--- config.mk ---
export PLATFORM = asap7
export DESIGN_NAME = fila_circular
export DESIGN_NICKNAME = d
export VERILOG_FILES = /design/src/rtl/fila_circular.sv
export SDC_FILE = /design/constraint.sdc
export NUM_CORES = 1
export LEC_CHECK = 0
export ABC_AREA = 1
export BUFFER_PORTS_ARGS = -buffer_cell BUFx2_ASAP7_75t_R
export CORE_MARGIN = 1
export CORE_UTILIZATION = 45
export CORNER = TC
export CTS_CLUSTER_DIAMETER = 10
export DETAILED_ROUTE_END_ITERATION = 7
export SYNTH_ARGS = -nofsm -noshare
export SYNTH_HDL_FRONTEND = slang
export SYNTH_SLANG_ARGS = --single-unit
--- constraint.sdc ---
# times in ps, capacitances in fF
create_clock -name clk_10KHz -period 510 [get_ports clk_10KHz]
set_input_delay 76.5 -clock clk_10KHz [delete_from_list [all_inputs] [get_ports clk_10KHz]]
set_output_delay 76.5 -clock clk_10KHz [all_outputs]
set_load 10 [all_outputs]
--- src/rtl/fila_circular.sv ---
// Circular-buffer FIFO with read/write pointers, occupancy counter, registered status flags.
// Define FILA_ERR_FLAGS_EN to build the sticky overflow/underflow flags; otherwise both read 0.
module fila_circular #(
    parameter int DATA_W         = 8,
    parameter int DEPTH          = 8,
    parameter int ALMOST_FULL_TH = DEPTH - 2,
    parameter int LEN_W          = $clog2(DEPTH) + 1
) (
    input  logic              clk_10KHz,
    input  logic              reset,
    input  logic [DATA_W-1:0] data_in,
    input  logic              enqueue_in,
    input  logic              dequeue_in,
    input  logic              clear_in,
    output logic [DATA_W-1:0] data_out,
    output logic              valid_out,
    output logic [LEN_W-1:0]  len_out,
    output logic              empty_out,
    output logic              full_out,
    output logic              almost_full_out,
    output logic              overflow_out,
    output logic              underflow_out
);
    localparam int PTR_W = $clog2(DEPTH);

    logic [DATA_W-1:0] mem [DEPTH];
    logic [PTR_W-1:0]  wr_ptr;
    logic [PTR_W-1:0]  rd_ptr;
    logic              do_wr;
    logic              do_rd;
    logic [LEN_W-1:0]  len_next;

    // A dequeue is accepted only when non-empty; an enqueue on a full queue is
    // accepted only if a dequeue frees a slot in the same cycle. valid_out pulses
    // for exactly one cycle, the cycle after an accepted dequeue, with data_out.
    always_comb begin
        do_rd    = dequeue_in && !empty_out;
        do_wr    = enqueue_in && (!full_out || do_rd);
        len_next = len_out;
        if (clear_in)
            len_next = '0;
        else if (do_wr && !do_rd)
            len_next = len_out + LEN_W'(1);
        else if (do_rd && !do_wr)
            len_next = len_out - LEN_W'(1);
    end

    // Storage has no reset; pointers alone define which entries are live.
    always_ff @(posedge clk_10KHz) begin
        if (do_wr && !clear_in)
            mem[wr_ptr] <= data_in;
    end

    always_ff @(posedge clk_10KHz or negedge reset) begin
        if (!reset) begin
            wr_ptr          <= '0;
            rd_ptr          <= '0;
            len_out         <= '0;
            data_out        <= '0;
            valid_out       <= 1'b0;
            empty_out       <= 1'b1;
            full_out        <= 1'b0;
            almost_full_out <= 1'b0;
        end else begin
            valid_out <= 1'b0;
            if (clear_in) begin
                wr_ptr <= '0;
                rd_ptr <= '0;
            end else begin
                if (do_wr)
                    wr_ptr <= wr_ptr + PTR_W'(1);
                if (do_rd) begin
                    data_out  <= mem[rd_ptr];
                    rd_ptr    <= rd_ptr + PTR_W'(1);
                    valid_out <= 1'b1;
                end
            end
            // Flags are derived from the next occupancy so they change together with len_out.
            len_out         <= len_next;
            empty_out       <= (len_next == '0);
            full_out        <= (len_next == LEN_W'(DEPTH));
            almost_full_out <= (len_next >= LEN_W'(ALMOST_FULL_TH));
        end
    end

`ifdef FILA_ERR_FLAGS_EN
    always_ff @(posedge clk_10KHz or negedge reset) begin
        if (!reset) begin
            overflow_out  <= 1'b0;
            underflow_out <= 1'b0;
        end else if (clear_in) begin
            overflow_out  <= 1'b0;
            underflow_out <= 1'b0;
        end else begin
            if (enqueue_in && full_out && !dequeue_in)
                overflow_out <= 1'b1;
            if (dequeue_in && empty_out)
                underflow_out <= 1'b1;
        end
    end
`else
    assign overflow_out  = 1'b0;
    assign underflow_out = 1'b0;
`endif

endmodule

## Word level (Yosys, flattened, before mapping)

Memories as Yosys holds them, arrays and structs flattened. A register that Yosys moved wholly into a read port is not among the register bits.
Index checks and enable logic that the tools add are counted.

| storage, ports and cells | value |
|---|---|
| register bits after elaboration | 14 |
| RAM bits | 64 |
| input port bits | 13 |
| output and inout bits | 18 |
| word-level logic and storage cells | 42 |
| memories kept | 1 |

| cells by class | value |
|---|---|
| $add $sub $neg | 4 |
| order comparisons | 1 |
| equal/unequal tests | 1 |
| mux-type cells | 11 |
| bitwise logic cells | 1 |
| reductions and logical operators | 16 |

Memories:

| memory | words | bits a word | read ports | clocked after Yosys merged registers in | write ports | RTL line | source |
|---|---|---|---|---|---|---|---|
| mem | 8 | 8 | 1 | 1 | 1 | 26 | `logic [DATA_W-1:0] mem [DEPTH];` |

Operator list:

| kind | count |
|---|---|
| $mux W3 | 4 |
| $mux W4 | 3 |
| $add A3 B1 Y3 const B | 2 |
| $logic_not A1 Y1 | 6 |
| $logic_and A1 B1 Y1 | 5 |
| $add A4 B1 Y4 const B | 1 |
| $eq A4 B4 Y1 const B | 1 |
| $ge A4 B3 Y1 const B | 1 |
| $logic_not A4 Y1 | 1 |
| $mux W1 | 4 |
| $reduce_bool A2 Y1 | 2 |
| $sub A4 B1 Y4 const B | 1 |
| $reduce_and A2 Y1 | 1 |
| $logic_or A1 B1 Y1 | 1 |
| $not A1 Y1 | 1 |

## Longest topological paths before layout

Gate-level depths: netlist of run 1.

| depth | value |
|---|---|
| depth after elaboration | 10 |
| depth in mapped cells | 9 |
| depth with buffers taken out | 8 |

## Worst setup path before layout of run 1

No wires, ideal clock.

| path | value |
|---|---|
| path kind | register to register |
| start point | register full_out |
| end point | memory mem[5][0] |
| setup time | 21.4 ps |
| arrival time | 258.6 ps |
| data required time | 488.6 ps |
| slack | 230.1 ps |
| cell stages (with the launch flop) | 8 |
| period minus slack after synthesis | 279.9 ps |
| path through | DFFASRHQNx1 > INVx3 > AO21x2 > NOR2x2 > NAND2x2 > NOR2x2 > BUFx12f > OAI21x1 |

| between the ends | value |
|---|---|
| cells in the longest elaborated chain, start to end | 6 |

RTL lines:

| item | RTL line | source |
|---|---|---|
| start, declared | 19 | `output logic full_out,` |
| start signal, assigned | 81 | `full_out <= (len_next == LEN_W'(DEPTH));` |
| $logic_not A1 Y1 | 38 | `do_wr = enqueue_in && (!full_out \|\| do_rd);` |
| $logic_or A1 B1 Y1 | 38 |  |
| $logic_and A1 B1 Y1 | 38 |  |
| $logic_and A1 B1 Y1 | 50 | `if (do_wr && !clear_in)` |
| $mux W1 | 50 |  |
| $mux W1 (implied by the code) | 51 | `mem[wr_ptr] <= data_in;` |
| end, declared | 26 |  |

No other way between the ends.

## Final worst setup path of run 1

| path | value |
|---|---|
| start point | register empty_out |
| end point | memory mem[7][0] |

| between the ends | value |
|---|---|
| cells in the longest elaborated chain, start to end | 7 |

RTL lines:

| item | RTL line | source |
|---|---|---|
| start, declared | 18 | `output logic empty_out,` |
| start signal, assigned | 80 | `empty_out <= (len_next == '0);` |
| $logic_not A1 Y1 | 37 | `do_rd = dequeue_in && !empty_out;` |
| $logic_and A1 B1 Y1 | 37 |  |
| $logic_or A1 B1 Y1 | 38 |  |
| $logic_and A1 B1 Y1 | 38 |  |
| $logic_and A1 B1 Y1 | 50 |  |
| $mux W1 | 50 |  |
| $mux W1 (implied by the code) | 51 |  |

No other way between the ends.

==> impl_results.md, run 1 <==
- Synthesized cell area: roughly 64 sq um
- HP Class: in -> async
- Starting Density: between 40% and 50%
- Wirelength, routed: between 1 and 1.5 mm
- Share of layout cells above drive strength 1: about 22%
- Avg Cell Area, Syn: approximately 0.14 sq um
- Global placer's final weighted congestion: 0.538
- Commonest cells in the netlist: NAND2x1, DFFHQNx1, OAI21x1
- Sequential-to-total area share from yosys stat: 42.2%
- RSZ-0062 raised after global routing: no
- Vias in the first global route: between 3k and 4k
- Post-synth top flop: DFFHQNx1
- Crit Path Class: reg -> reg
- Adder-cell share of the synthesized area: 0%
- Fin cells: 586
- CTS Root Cell: BUFx4
- Placement Setup Slack: 139 ps
- Min Tclk post-route: between 300 and 400 ps
- Worst-path clk slew: roughly 26 ps
- Slew Viols, Final: 0
- Fin. Hold Viols: 0
- Area leader, netlist: DFFHQNx1
- Row Count: between 40 and 50
- Tightest Pin Transition: around 180 ps
- Final period util: 70.7%
- Synth warnings: 1
- Crit start category: register
- H-tree depth: 3
- Area grow syn2layout: 6.22%
- Hold-fix buffers, CTS: 0
- Largest net degree at the start of global routing: 29
- Slew HR: ~44%
- Vias: between 3k and 4k
- Final WS setup: ~150 ps
- Fmax: 2770 MHz
- Crit. End Element: register
- R2R Setup Slk: approximately 150 ps
- Grt total ovfl: 0
- Final setup viols: 0
- Outcome: complete, no violations
- Worst VDD drop: 2.90 mV
- Avg WL per Cell: around 1.9 microns
- Total global routing track utilization: under 10%
- Compound-Gate Fraction of Synth Area: between 20 and 30%
- Die Width: around 14 microns
- 1st-pass router iterations: 4
- DRT antenna net count: 0
- PortBufs: 28
- DP Cell Count: 570
- Num Clock Sinks: 86
- Total clock buffers created by CTS: 9
- Fraction of registers with async set/reset: 25.6%
- DRT iter0 DRCs: 110
- Total of max-cap violations: 0
- Core area: approximately 140 sq um
- Nets: between 500 and 600
- Crit-path max FO: 16
- Final setup TNS: 0 ps
- Cells after Synth: about 460
- CTS tree: built
- Clock latency on the worst-skew pair: between 60 and 70 ps
- First-pass GRT wire length: about 1.8 mm
- Yosys cell types: 33
- Die Y: between 10 and 15 microns
- Die area: a little under 200 sq um
- DRC: 0
- Largest cells by area after synthesis: DFFHQNx1, DFFASRHQNx1, OAI21x1, NAND2x1, AO21x1
- Pleak: between 50 and 60 nW
- Post-CTS setup repair buffer count: 0
- Final clock skew: between 4 and 5 ps
- WP data arrival: around 410 ps
- Combinational family with the most area after synthesis: compound AO/OA/AOI/OAI gates
- Worst path required time: between 500 and 600 ps
- Final hold slack: 20.1 ps
- Clk buf depth: 2
- N_diodes: 0
- PwrDens: a little under 10,000 nW/um^2
- Post-DP HPWL: slightly above 800 microns
- Top-area cell type share of the netlist area: 29.2%
- Via density: roughly 6.8
- Post-synthesis xor/xnor area fraction: around 1.0%
- Most common cell in the netlist: NAND2x1
- PostCTS Resize Cnt: 0
- Synthesized flop and latch total: 86
- IO Count: 31
- Simple-gate share of the synthesized area: between 20% and 30%
layout make-up:
cell class | instances | area (sq um)
Fill cell | 704 | 70.0
Multi-Input combinational cell | 292 | 30.7
Sequential cell | 86 | 27.0
Tap cell | 86 | 2.51
Inverter | 51 | 2.35
Timing Repair Buffer | 31 | 2.30
Clock buffer | 13 | 1.81
Tie cell | 24 | 1.05
Clock inverter | 3 | 0.262
critical path, stage by stage (launching register included):
cell,delay (ps)
DFFASRHQNx1,77
NAND2x1,53
AO21x2,54
NOR2x2,21
AND3x1,94
NAND2x1,26
OAI21x1,13
metal layers:
metal | track usage (%) | routed length, microns
M7 | 0 | 0
M6 | 0 | 0
M5 | 2.59 | 27
M4 | 1.74 | 77
M3 | 12.9 | 501
M2 | 19.6 | 522
cells in the final DEF, fill, tap and decap left out, types with 14 or more instances in the layout:
cell	n
OR3x1	16
AOI21x1	14
TIEHIx1	22
AO21x1	38
INVx1	47
DFFHQNx1	64
OA21x2	32
DFFASRHQNx1	22
OAI21x1	58
BUFx2	29
NAND2x1	66
NOR2x1	14
path summary, 6_finish.rpt:
check	cells after the start	to	from
worst max-delay path	6	mem[7][0]	empty_out
worst min register to register	1	mem[3][5]	mem[3][5]
worst min-delay path	1	len_out[2]	reset
min in group clk_10KHz	2	mem[0][0]	data_in[0]
max in group asynchronous	1	empty_out	reset
worst max register to register	6	mem[7][0]	empty_out
cells by family (layout without fill, tap and decap cells):
family / after synthesis / in the layout
AOI/OAI and AO/OA: 153 / 153
and+or+nand+nor: 135 / 135
xor gates and xnor gates: 4 / 4
other: 2 / 24
buffers and inverters: 84 / 98
DFF: 86 / 86
sequential cells by signal, indices dropped and copies added, names as in the netlist:
signal / cells
wr_ptr: 3
len_out: 4
rd_ptr: 3
data_out: 8
valid_out: 1
almost_full_out: 1
empty_out: 1
mem: 64
full_out: 1
through the flow:
step | power (W) | instance area, sq um | util (%)
after floorplan | 0.000491 | 64.9 | -
after global placement | 0.000523 | 65.9 | 47.8
after detailed placement | 0.000524 | 65.9 | 47.8
after CTS | 0.000659 | 67.9 | 49.3
after global routing | 0.000678 | 67.9 | 49.3
final | 0.000655 | 67.9 | 49.3
power by group:
group	leakage [nW]	internal, W	total [W]	switching (W)
logic	35.3	0.0000849	0.000229	0.000144
registers	17.6	0.000254	0.000285	0.0000311
clock network	2.71	0.0000708	0.000141	0.0000702
total	55.7	0.000409	0.000655	0.000246
No activity file was read; power rests on OpenSTA's default activity.
==> run 2, diff against run 1 <==
clock period = 355 ps   (was 510 ps; I/O delays follow)
==> impl_results.md, run 2 (synthesis gave the netlist of run 1 again) <==
- Final period util: slightly above 80%
- Area grow syn2layout: 7.45%
- Global placer's final weighted congestion: 0.549
- Nets: between 500 and 600
- Fin. Hold Viols: 0
- Crit start category: register
- Vias: a little under 4k
- Dpl cell area: approximately 66 sq um
- Post-DP HPWL: approximately 840 microns
- HP Class: in -> async
- N_diodes: 0
- Clock latency on the worst-skew pair: between 60 and 70 ps
- Crit Path Class: reg -> reg
- Reg2reg path depth: 7
- DRC: 0
- Die area: about 190 sq um
- Worst VDD drop: approximately 3.5 mV
- CTS Root Cell: BUFx4
- Largest regs: mem: 64 flops, data_out: 8 flops, len_out: 4 flops
- Row Count: 43
- First-pass GRT wire length: approximately 1.9 mm
- PostCTS Resize Cnt: 0
- Final instance area: around 69 sq um
- Avg WL per Cell: 1.99 microns
- 1st-pass router iterations: 3
- Most common cell after layout, fill and taps aside: NAND2x1
- Total clock buffers created by CTS: 9
- Share of layout cells above drive strength 1: between 20% and 30%
- Worst-path clk slew: 25 ps
- Register Area: approximately 27 sq um
- GRT Max-Usage Layer: M2
- CTS tree: built
- Slew HR: around 57%
- Slew Viols, Final: 0
- Crit-path max FO: 16
- PwrDens: about 14,000 nW/um^2
- Setup crit start: empty_out
- M3 GRT Util: approximately an eighth
- Hold-fix buffers, CTS: 1
- M4 usage in global routing: 1.78%
- Post-CTS setup repair buffer count: 0
- Core area: between 100 and 150 sq um
- IO Count: 31
- Grt total ovfl: 0
- PortBufs: 28
- Crit. End Element: register
- Pleak: around 57 nW
- Critical path's largest stage delay: approximately 80 ps
- Tightest Pin Transition: between 100 and 150 ps
- Most frequent cells in the layout: NAND2x1, DFFHQNx1, OAI21x1
- Outcome: complete, no violations
- Fmax: about 3400 MHz
- Fillers: approximately 740
- Die Width: roughly 14 microns
- Num Clock Sinks: 86
- H-tree depth: 3
- Footprint of the multi-input gates: between 30 and 40 sq um
- Final setup viols: 0
- Total of max-cap violations: 0
- Vias in the first global route: roughly 3.7k
- RSZ-0062 raised after global routing: no
- R2R Path Start: empty_out
- Final clock skew: about 3.7 ps
- Largest net degree at the start of global routing: 29
- Starting Density: a little under half
- WP data arrival: approximately 350 ps
- Clk buf depth: 2
- Most flops, register: mem
- Wirelength, routed: 1.18 mm
- Die Y: about 14 microns
- Slowest cell on the critical path: DFFASRHQNx1
- Via density: about 6.7
- Total global routing track utilization: roughly 8%
- Worst path required time: 414 ps
- Max FFs per register: 64
- DRT antenna net count: 0
- M2 usage: a little over a fifth
- Cells along the critical path: NAND2x1, AO21x2, NOR2x2, NAND2x2, NOR2x2, NAND2x1, OAI21x1
- DRT iter0 DRCs: 83
- Min Tclk post-route: 291 ps
- Final setup TNS: 0 ps
## run 2: cell types whose count changed in the layout (fill, tap and decap cells not counted), sizes merged
cell  change
BUF       +6
## run 2: cell type report
type / instances / area share, %
clock buffer: 13 / 3.01
clock inverter: 3 / 0.318
inverter: 51 / 3.42
multi-input combinational: 292 / 44.6
sequential: 86 / 39.3
tap: 86 / 3.65
tie: 24 / 1.53
timing repair buffer: 37 / 4.18
## run 2: power by group
part	internal [W]	total (W)	switching [W]	leakage, nW
Combinational	0.000125	0.000334	0.000209	36.4
Clock	0.000119	0.000220	0.000101	3.11
Sequential	0.000365	0.000410	0.0000456	17.6
## run 2: worst max-delay path: cells and delay by family, from the launching register on
| kind | cells | cell delay (ps) |
|---|---|---|
| flops | 1 | 79 |
| compound gates | 2 | 48 |
| simple gates | 5 | 152 |
## run 2: worst paths after layout
check | to | slack [ps]
min reg2reg | mem[3][7] | 51
min | len_out[2] | 14
max | mem[5][2] | 64
max reg2reg | mem[5][2] | 64
max in group asynchronous | empty_out | 285
min in group clk_10KHz | mem[0][2] | 24
## run 2: metrics by stage
step / power (W) / cells / utilization, % / hold WS (ps) / setup WS, ps
final: 0.000964 / 592 / 49.8 / 13.9 / 63.7
after global routing: 0.000995 / 592 / 49.8 / 12.8 / 49.0
after CTS: 0.000969 / 592 / 49.8 / 13.9 / 63.1
after detailed placement: 0.000757 / 575 / 48.1 / 51.4 / 65.0
after global placement: 0.000754 / 575 / 48.1 / 50.8 / 67.6
after floorplan: 0.000705 / 486 / - / 26.6 / 75.1
## run 2: metal layers
metal | vias up | wire length [microns]
M2 | 2225 | 559
M4 | 22 | 74
M3 | 139 | 519
M1 | 1575 | -
M7 | - | 0
M6 | 0 | 0
M5 | 0 | 25
==> run 3, diff against run 2 <==
clock period = 272 ps   (was 355 ps; I/O delays follow)
==> impl_results.md, run 3 (synthesis gave the netlist of run 1 again) <==
- Outcome: complete, no violations
- Int Pwr: approximately 0.00074 W
- Starting Density: between 40% and 50%
- Total design power: about 0.0012 W
- Slew HR: 68.4%
- IO Count: 31
- DRT iter0 DRCs: 44
- H-tree depth: 3
- Fmax: 3800 MHz
- Via density: between 6 and 7
- Vias: a little over 4k
- Num Clock Sinks: between 80 and 90
- CTS tree: built
- WP data arrival: around 320 ps
- Slew Viols, Final: 0
- Total global routing track utilization: between 7 and 8%
- Grt total ovfl: 0
- Clock power frac: roughly a fifth
- DRT antenna net count: 0
- Crit. End Element: register
- Avg WL per Cell: 1.89 microns
- Die Y: ~14 microns
- Die area: slightly below 200 sq um
- Total of max-cap violations: 0
- N_diodes: 0
- Total clock buffers created by CTS: 9
- Crit start category: register
- Nets: 530
- Crit Path Class: reg -> reg
- Core area: between 100 and 150 sq um
- PostCTS Resize Cnt: 0
- Die Width: roughly 14 microns
- First-pass GRT wire length: ~1.9 mm
- Worst-path clk slew: around 25 ps
- Final clock skew: around 4.3 ps
- Sw power: around 0.00047 W
- Share of power burned in registers: about 44%
- Area grow syn2layout: 9.12%
- Clock latency on the worst-skew pair: 65 ps
- Largest net degree at the start of global routing: 27
- Most frequent cells in the layout: NAND2x1, DFFHQNx1, OAI21x1
- DRC: 0
- Sw Ratio: between 30% and 40%
- RSZ-0062 raised after global routing: yes
- Combinational Power Share: between 30 and 40%
- Final setup TNS: 0 ps
- Worst path required time: between 300 and 400 ps
- Max FFs per register: between 60 and 70
- Tightest Pin Transition: a little over 100 ps
- Share of layout cells above drive strength 1: about 25%
- Reg2reg path depth: 8
- Most flops, register: mem
- Final period util: about 97%
- Largest regs: mem: 64 flops, data_out: 8 flops, len_out: 4 flops
- Wirelength, routed: 1.15 mm
- 1st-pass router iterations: 3
- Final setup viols: 0
- Row Count: 43
- Clk buf depth: 2
- PortBufs: 28
- Post-DP HPWL: between 800 and 900 microns
- Worst VDD drop: roughly 4.8 mV
- Global placer's final weighted congestion: 0.535
- Pleak: 59.6 nW
- Crit-path max FO: 16
- Fin. Hold Viols: 0
- HP Class: in -> async
- Min Tclk post-route: between 200 and 300 ps
- Vias in the first global route: around 3.7k
- CTS Root Cell: BUFx4
- PwrDens: 17,300 nW/um^2
- Most common cell after layout, fill and taps aside: NAND2x1
-- run 3: cell types whose count changed in the layout (fill, tap and decap cells not counted) --
cell    change
INVx3       -1
BUFx6f      +5
BUFx3      +11
BUFx4f      +1
INVx5       +2
BUFx24      -2
-- run 3: per-layer routing --
layer  share of wire, %  vias to the layer above  wire length, microns  track usage (%)
M4                  5.4                       23                    62             1.78
M3                   45                      151                   516             13.4
M6                    0                        0                     0                0
M7                    0                        -                     0                0
M5                  2.3                        0                    26             2.38
M1                    -                     1607                     -                -
M2                   47                     2241                   545             19.9
-- run 3: critical path: stages, from the launching register on --
cell and delay [ps]:
DFFASRHQNx1 66, NAND2x1 24, AO21x2 35, NOR2x2 18, NAND2x2 28, NOR2x2 18
BUFx6f 28, NAND2x1 21, OAI21x1 13
-- run 3: layout make-up --
cell class              instances  area [sq um]
clock buffers                  12          1.31
repair buffers                 53          4.56
inverters                      51          2.35
multi-input cells             292          30.7
well taps                      86          2.51
clock inverters                 4         0.350
flip-flops and latches         86          27.0
fillers                       752          68.1
tie cells                      24          1.05
-- run 3: worst paths after layout --
| check | slack [ps] | endpoint | start |
|---|---|---|---|
| worst max-delay path | 9 | mem[3][3] | empty_out |
| worst min-delay path | 2 | len_out[2] | reset |
| worst max register to register | 9 | mem[3][3] | empty_out |
| worst min register to register | 51 | mem[3][2] | mem[3][2] |
| max in group asynchronous | 215 | empty_out | reset |
| min in group clk_10KHz | 11 | mem[0][2] | data_in[2] |
-- run 3: power groups by stage --
| stage | sequential (W) | clock (W) | combinational [W] |
|---|---|---|---|
| floorplan | 0.000540 | 0 | 0.000380 |
| global placement | 0.000545 | 0 | 0.000451 |
| detailed placement | 0.000547 | 0 | 0.000452 |
| CTS | 0.000531 | 0.000228 | 0.000457 |
| global route | 0.000536 | 0.000238 | 0.000477 |
| finish | 0.000530 | 0.000225 | 0.000454 |
-- run 3: metrics by stage --
| stage | area (sq um) | std cells | util, % | setup WS, ps | hold slack, ps |
|---|---|---|---|---|---|
| 2_1_floorplan | 64.9 | 486 | - | -5.57 | 14.1 |
| 3_3_place_gp | 67.3 | 584 | 48.8 | -2.88 | 51.0 |
| 3_5_place_dp | 67.3 | 584 | 48.8 | -5.49 | 51.7 |
| 4_1_cts | 69.5 | 605 | 50.4 | 8.41 | 1.53 |
| 5_1_grt | 69.8 | 608 | 50.6 | -0.243 | 0.953 |
| 6_report | 69.8 | 608 | 50.6 | 9.10 | 2.49 |
-- run 3: repair_timing --
action | in CTS | in global routing
endpoints found under the hold margin | 21 | 0
setup buffers | 4 | 3
pin swaps | 3 | 3
hold buffers | 1 | 0
setup endpoints to repair | 22 | 11
